==> src/rtl/ndro_pulse_driver_if.sv <==
// Command/response handshake between a sequencer and the NDRO pulse driver.
interface ndro_pulse_driver_if;
    logic       cmd_valid;
    logic [1:0] cmd_op;
    logic       cmd_ready;
    logic       rsp_valid;
    logic       rsp_data;
    logic       rsp_mismatch;

    modport master (
        output cmd_valid, cmd_op,
        input  cmd_ready, rsp_valid, rsp_data, rsp_mismatch
    );

    modport slave (
        input  cmd_valid, cmd_op,
        output cmd_ready, rsp_valid, rsp_data, rsp_mismatch
    );
endinterface

==> src/rtl/ndro_pulse_driver.sv <==
// Edge-encoded SET/RESET/READ driver for one NDRO cell, with hold-spacing guards
// and a synchronised out-toggle read path.
module ndro_pulse_driver #(
    parameter int unsigned HOLD_CYCLES = 2,
    parameter int unsigned READ_WAIT   = 4
) (
    input  logic               clk,
    input  logic               rst_n,
    ndro_pulse_driver_if.slave bus,
    output logic               ndro_set,
    output logic               ndro_reset,
    output logic               ndro_clk,
    input  logic               ndro_out,
    output logic               shadow
);
    localparam int unsigned   CW       = 4;
    localparam logic [CW-1:0] CNT_MAX  = CW'(15);
    localparam logic [CW-1:0] HOLD     = CW'(HOLD_CYCLES);
    localparam logic [CW-1:0] RWAIT    = CW'(READ_WAIT);
    localparam logic [1:0]    OP_SET   = 2'b01;
    localparam logic [1:0]    OP_RESET = 2'b10;
    localparam logic [1:0]    OP_READ  = 2'b11;

    typedef enum logic [1:0] {IDLE, GUARD, WAIT_OUT} state_t;

    state_t        state_q, state_d;
    logic [1:0]    sync_q;
    logic          out_s;
    logic          guard_set_q, guard_set_d;
    logic [CW-1:0] since_rst_q, since_rst_d;
    logic [CW-1:0] since_clk_q, since_clk_d;
    logic [CW-1:0] wait_q, wait_d;
    logic          set_q, set_d, reset_q, reset_d, nclk_q, nclk_d;
    logic          shadow_q, shadow_d, out_prev_q, out_prev_d;
    logic          ready_q, ready_d;
    logic          rsp_valid_q, rsp_valid_d, rsp_data_q, rsp_data_d, rsp_mis_q, rsp_mis_d;
    logic          set_ok, reset_ok, fire_set, fire_reset;

    // Two-flop synchroniser for the asynchronous cell output.
    always_ff @(posedge clk or negedge rst_n) begin
        if (!rst_n) sync_q <= 2'b00;
        else        sync_q <= {sync_q[0], ndro_out};
    end
    assign out_s = sync_q[1];

    // Counters hold the edge distance since the last toggle, so the guards are simple compares.
    assign set_ok   = (since_rst_q >= HOLD);
    assign reset_ok = (since_clk_q >= HOLD);

    always_comb begin
        state_d     = state_q;
        guard_set_d = guard_set_q;
        wait_d      = wait_q;
        since_rst_d = (since_rst_q == CNT_MAX) ? since_rst_q : since_rst_q + CW'(1);
        since_clk_d = (since_clk_q == CNT_MAX) ? since_clk_q : since_clk_q + CW'(1);
        set_d       = set_q;
        reset_d     = reset_q;
        nclk_d      = nclk_q;
        shadow_d    = shadow_q;
        out_prev_d  = out_prev_q;
        rsp_valid_d = 1'b0;
        rsp_data_d  = rsp_data_q;
        rsp_mis_d   = rsp_mis_q;
        fire_set    = 1'b0;
        fire_reset  = 1'b0;

        case (state_q)
            IDLE: begin
                if (bus.cmd_valid) begin
                    case (bus.cmd_op)
                        OP_SET: begin
                            if (set_ok) fire_set = 1'b1;
                            else begin
                                guard_set_d = 1'b1;
                                state_d     = GUARD;
                            end
                        end
                        OP_RESET: begin
                            if (reset_ok) fire_reset = 1'b1;
                            else begin
                                guard_set_d = 1'b0;
                                state_d     = GUARD;
                            end
                        end
                        OP_READ: begin
                            nclk_d      = ~nclk_q;
                            since_clk_d = CW'(1);
                            out_prev_d  = out_s;
                            wait_d      = CW'(1);
                            state_d     = WAIT_OUT;
                        end
                        default: ;
                    endcase
                end
            end
            GUARD: begin
                if (guard_set_q && set_ok) begin
                    fire_set = 1'b1;
                    state_d  = IDLE;
                end else if (!guard_set_q && reset_ok) begin
                    fire_reset = 1'b1;
                    state_d    = IDLE;
                end
            end
            WAIT_OUT: begin
                if (wait_q == RWAIT) begin
                    rsp_valid_d = 1'b1;
                    rsp_data_d  = out_s ^ out_prev_q;
                    rsp_mis_d   = (out_s ^ out_prev_q) ^ shadow_q;
                    state_d     = IDLE;
                end else begin
                    wait_d = wait_q + CW'(1);
                end
            end
            default: state_d = IDLE;
        endcase

        if (fire_set) begin
            set_d    = ~set_q;
            shadow_d = 1'b1;
        end
        if (fire_reset) begin
            reset_d     = ~reset_q;
            shadow_d    = 1'b0;
            since_rst_d = CW'(1);
        end
        ready_d = (state_d == IDLE);
    end

    always_ff @(posedge clk or negedge rst_n) begin
        if (!rst_n) begin
            state_q     <= IDLE;
            guard_set_q <= 1'b0;
            wait_q      <= '0;
            since_rst_q <= CNT_MAX;
            since_clk_q <= CNT_MAX;
            set_q       <= 1'b0;
            reset_q     <= 1'b0;
            nclk_q      <= 1'b0;
            shadow_q    <= 1'b0;
            out_prev_q  <= 1'b0;
            ready_q     <= 1'b1;
            rsp_valid_q <= 1'b0;
            rsp_data_q  <= 1'b0;
            rsp_mis_q   <= 1'b0;
        end else begin
            state_q     <= state_d;
            guard_set_q <= guard_set_d;
            wait_q      <= wait_d;
            since_rst_q <= since_rst_d;
            since_clk_q <= since_clk_d;
            set_q       <= set_d;
            reset_q     <= reset_d;
            nclk_q      <= nclk_d;
            shadow_q    <= shadow_d;
            out_prev_q  <= out_prev_d;
            ready_q     <= ready_d;
            rsp_valid_q <= rsp_valid_d;
            rsp_data_q  <= rsp_data_d;
            rsp_mis_q   <= rsp_mis_d;
        end
    end

    assign ndro_set         = set_q;
    assign ndro_reset       = reset_q;
    assign ndro_clk         = nclk_q;
    assign shadow           = shadow_q;
    assign bus.cmd_ready    = ready_q;
    assign bus.rsp_valid    = rsp_valid_q;
    assign bus.rsp_data     = rsp_data_q;
    assign bus.rsp_mismatch = rsp_mis_q;
endmodule

==> src/flat_wrapper.sv <==
// flat-port wrapper written by rule: the top's interface ports become plain ports
module ndro_pulse_driver_flat 
#(
    parameter int unsigned HOLD_CYCLES = 2,
    parameter int unsigned READ_WAIT   = 4
)
  (clk, rst_n, ndro_set, ndro_reset, ndro_clk, ndro_out, shadow, bus_cmd_valid, bus_cmd_op, bus_cmd_ready, bus_rsp_valid, bus_rsp_data, bus_rsp_mismatch);
  ndro_pulse_driver_if bus_i ();
  input  logic clk;
  input  logic rst_n;
  output logic ndro_set;
  output logic ndro_reset;
  output logic ndro_clk;
  input  logic ndro_out;
  output logic shadow;
  input wire logic [$bits(bus_i.cmd_valid)-1:0] bus_cmd_valid;
  input wire logic [$bits(bus_i.cmd_op)-1:0] bus_cmd_op;
  output wire logic [$bits(bus_i.cmd_ready)-1:0] bus_cmd_ready;
  output wire logic [$bits(bus_i.rsp_valid)-1:0] bus_rsp_valid;
  output wire logic [$bits(bus_i.rsp_data)-1:0] bus_rsp_data;
  output wire logic [$bits(bus_i.rsp_mismatch)-1:0] bus_rsp_mismatch;
  assign bus_i.cmd_valid = bus_cmd_valid;
  assign bus_i.cmd_op = bus_cmd_op;
  assign bus_cmd_ready = bus_i.cmd_ready;
  assign bus_rsp_valid = bus_i.rsp_valid;
  assign bus_rsp_data = bus_i.rsp_data;
  assign bus_rsp_mismatch = bus_i.rsp_mismatch;
  ndro_pulse_driver #(.HOLD_CYCLES(HOLD_CYCLES), .READ_WAIT(READ_WAIT)) u_core (.clk(clk), .rst_n(rst_n), .bus(bus_i), .ndro_set(ndro_set), .ndro_reset(ndro_reset), .ndro_clk(ndro_clk), .ndro_out(ndro_out), .shadow(shadow));
endmodule
==> config.mk <==
export PLATFORM = asap7
export DESIGN_NAME = ndro_pulse_driver_flat
export DESIGN_NICKNAME = d
export VERILOG_FILES = /design/src/rtl/ndro_pulse_driver_if.sv /design/src/rtl/ndro_pulse_driver.sv /design/src/flat_wrapper.sv
export SDC_FILE = /design/constraint.sdc
export NUM_CORES = 1
export LEC_CHECK = 0
export ABC_AREA = 1
export BUFFER_PORTS_ARGS = -buffer_cell BUFx2_ASAP7_75t_R
export CELL_PAD_IN_SITES_DETAIL_PLACEMENT = 0
export CELL_PAD_IN_SITES_GLOBAL_PLACEMENT = 1
export CORE_UTILIZATION = 49
export CORNER = BC
export CTS_BUF_LIST = BUFx2_ASAP7_75t_R
export DETAILED_ROUTE_END_ITERATION = 8
export GPL_TIMING_DRIVEN = 0
export HOLD_SLACK_MARGIN = 15.0
export PLACE_DENSITY = 0.79
export SKIP_LAST_GASP = 1
export SYNTH_ARGS = -nofsm -noshare
export SYNTH_HDL_FRONTEND = slang
export SYNTH_SLANG_ARGS = --single-unit
==> constraint.sdc <==
# times in ps, capacitances in fF
create_clock -name clk -period 180 [get_ports clk]
set_clock_uncertainty 5 [all_clocks]
set_input_delay 36 -clock clk [delete_from_list [all_inputs] [get_ports clk]]
set_output_delay 36 -clock clk [all_outputs]
set_load 10 [all_outputs]
==> results.txt <==
Setup crit end kind: output port
final setup slack of the worst path: 7.28 ps
CTS buffer count: 3
most common cell after layout, fill and taps aside: INVx1
setup violation total in the final timing report: 0
status: finished clean
WL final: 319 µm
IR Drop Worst-Case VDD: 6.11 mV
Post-Syn Area per Cell: 0.140 µm²
reg2reg start: u_core.state_q[0]
Max clock buf depth: 2
Max Fclk: 5.79 GHz
first-pass GRT wire length: 558 µm
total of flip-flops plus latches after synthesis: 26
starting density of the core: 0.514
pre-CTS setup slack: 14.2 ps
CTS Root Buffer Type: BUFx2
Horiz. Die Dim: 8.72 µm
Worst-path clk slew: 31 ps
critical path arrival: 132 ps
YS warnings: 1
pins over their slew limit: 0
power per cell area: 43600 nW/µm²
number of routed nets with antenna violations: 0
Die Y-Extent: 8.72 µm
setup TNS: 0 ps
proportion of layout cells with a drive suffix above 1: 0.207
DRC violation total after the first TritonRoute iteration: 8
synthesized area: 22.1 µm²
area grow syn2layout: 17.9%
critical path start-end classification: reg -> out
final cycle utilization of the critical path: 0.960
Worst Path Required: 139 ps
Post-CTS Hold Fix Bufs: 4
min Tclk post-route: 173 ps
P_leak: 0.0122 µW
storage element area: 9.86 µm²
Skew-Pair Late Insertion Delay: 36 ps
number of standard cells after synthesis: 158
Total Routing Usage GR: 0.0562
Setup Buffers After CTS: 0
Crit. Startpoint: u_core.ndro_set
post_cts resized: 0
GPL Wtd Cong: 0.501
RSZ-0062 raised after global routing: false
cell row count: 24
worst hold margin: 15.6 ps
Antenna Cells: 0
kind of path behind the tightest hold check: in -> async
relative slew slack: 0.703
CTS tree: built
# H-tree levels: 1
number of hold violations in the final report: 0
core box area: 43.0 µm²
router iterations before antenna repair: 2
type of element launching the critical path: flip-flop
number of distinct standard cells referenced by the synthesized netlist: 24
largest fanout on the critical path: 2
leading cell types in the layout, fill and taps excluded: 27 x INVx1, 26 x DFFASRHQNx1, 26 x TIEHIx1, 24 x NAND2x1, 23 x NOR2x1
IO Pins: 14
total area of multi-input combinational cells: 10.7 µm²
via count: 1347
TritonCTS sink count: 26
Die Footprint: 76.0 µm²
maximum number of pins on one net before global-route repair: 27
Residual DRC: 0
filler instances: 240
Max Cap Viol: 0
via count of the first global-routing pass: 1289
Slew @ Worst Pin: 94.9 ps
average routed wire per standard cell: 1.27 µm
fraction of the yosys area taken by sequential cells: 0.445
Avg Vias per Cell: 5.37
Port Buffers: 13
grt ovf: 0
Final HPWL DP: 250 µm
NumNets Final: 211
[power breakdown]
group	total (µW)	switching, µW	internal (µW)
logic	625	387	238
registers	426	87.1	339
clock network	85.5	62.5	23.0
total	1140	537	600
[critical path, stage by stage, from the launching register on]
cell and delay, ps:
DFFASRHQNx1 51, INVx1 15, BUFx2 29
[routing by layer]
metal  part of all wire  track usage  up-vias  routed length (µm)
M1                    -            -      544                   -
M2                 0.40        0.129      745                 129
M3                 0.51        0.111       49                 163
M4                0.056       0.0155        9                  18
M5                0.025       0.0180        0                   8
M6                    0            0        0                   0
M7                    0            0        -                   0
[flip-flops by register name (all words and copies together), names as in the netlist]
register	flops
u_core.ndro_set	1
u_core.ndro_clk	1
u_core.bus.rsp_valid	1
u_core.since_clk_q	4
u_core.bus.rsp_mismatch	1
u_core.sync_q	2
u_core.state_q	2
u_core.bus.rsp_data	1
u_core.guard_set_q	1
u_core.shadow	1
u_core.since_rst_q	4
u_core.wait_q	4
u_core.ndro_reset	1
u_core.bus.cmd_ready	1
u_core.out_prev_q	1
[cell usage after synthesis]
library cell | number | area, µm²
DFFASRHQNx1 | 26 | 9.86
NOR2x2 | 1 | 0.146
OR2x2 | 3 | 0.262
AND2x2 | 3 | 0.262
NOR2x1 | 23 | 2.01
TIEHIx1 | 1 | 0.0437
INVx2 | 2 | 0.117
OA21x2 | 2 | 0.204
AO21x1 | 2 | 0.175
NAND2x2 | 3 | 0.437
AND3x1 | 2 | 0.175
NAND2x1 | 24 | 2.10
OR3x1 | 1 | 0.0875
OAI21x1 | 11 | 1.28
OR4x1 | 1 | 0.102
BUFx2 | 1 | 0.0729
NOR3x1 | 2 | 0.321
XOR2x2 | 4 | 0.642
AOI211x1 | 1 | 0.175
AOI21x1 | 6 | 0.700
INVx1 | 27 | 1.18
BUFx3 | 2 | 0.175
XNOR2x2 | 1 | 0.160
NAND3x1 | 9 | 1.44
[kinds of logic (layout without fill, tap and decap cells)]
group / after synthesis / count (layout) / synth area share
AOI/OAI and AO/OA: 22 / 22 / 0.115
and+or+nand+nor: 72 / 72 / 0.332
xor gates and xnor gates: 5 / 5 / 0.0362
DFF: 26 / 26 / 0.445
other: 1 / 26 / 0.00198
buffers and inverters: 32 / 52 / 0.0698
[final cells by class]
type | count | share of cell area
multi-input combinational | 99 | 0.410
sequential | 26 | 0.378
tap | 48 | 0.0537
inverter | 29 | 0.0497
timing repair buffer | 17 | 0.0475
tie | 26 | 0.0436
buffer | 3 | 0.00950
clock buffer | 3 | 0.00838
[path summary, 6_finish.rpt]
| kind | to | slack [ps] | depth (start not counted) |
|---|---|---|---|
| worst max-delay path | ndro_set | 7 | 2 |
| worst min-delay path | u_core.ndro_set | 16 | 2 |
| max in group asynchronous | u_core.since_clk_q[3] | 108 | 2 |
| worst max register to register | u_core.bus.rsp_data | 10 | 7 |
| min in group clk | u_core.sync_q[0] | 26 | 4 |
| worst min register to register | u_core.sync_q[1] | 27 | 1 |
[per-stage QoR]
stage	util	power, µW	std cells	instance area [µm²]
after floorplan	-	979	183	23.2
after CTS	0.606	1140	251	26.1
after global placement	0.594	1050	244	25.6
final	0.606	1140	251	26.1
after detailed placement	0.594	1060	244	25.6
after global routing	0.606	1180	251	26.1
(Power assumes the default switching activity.)
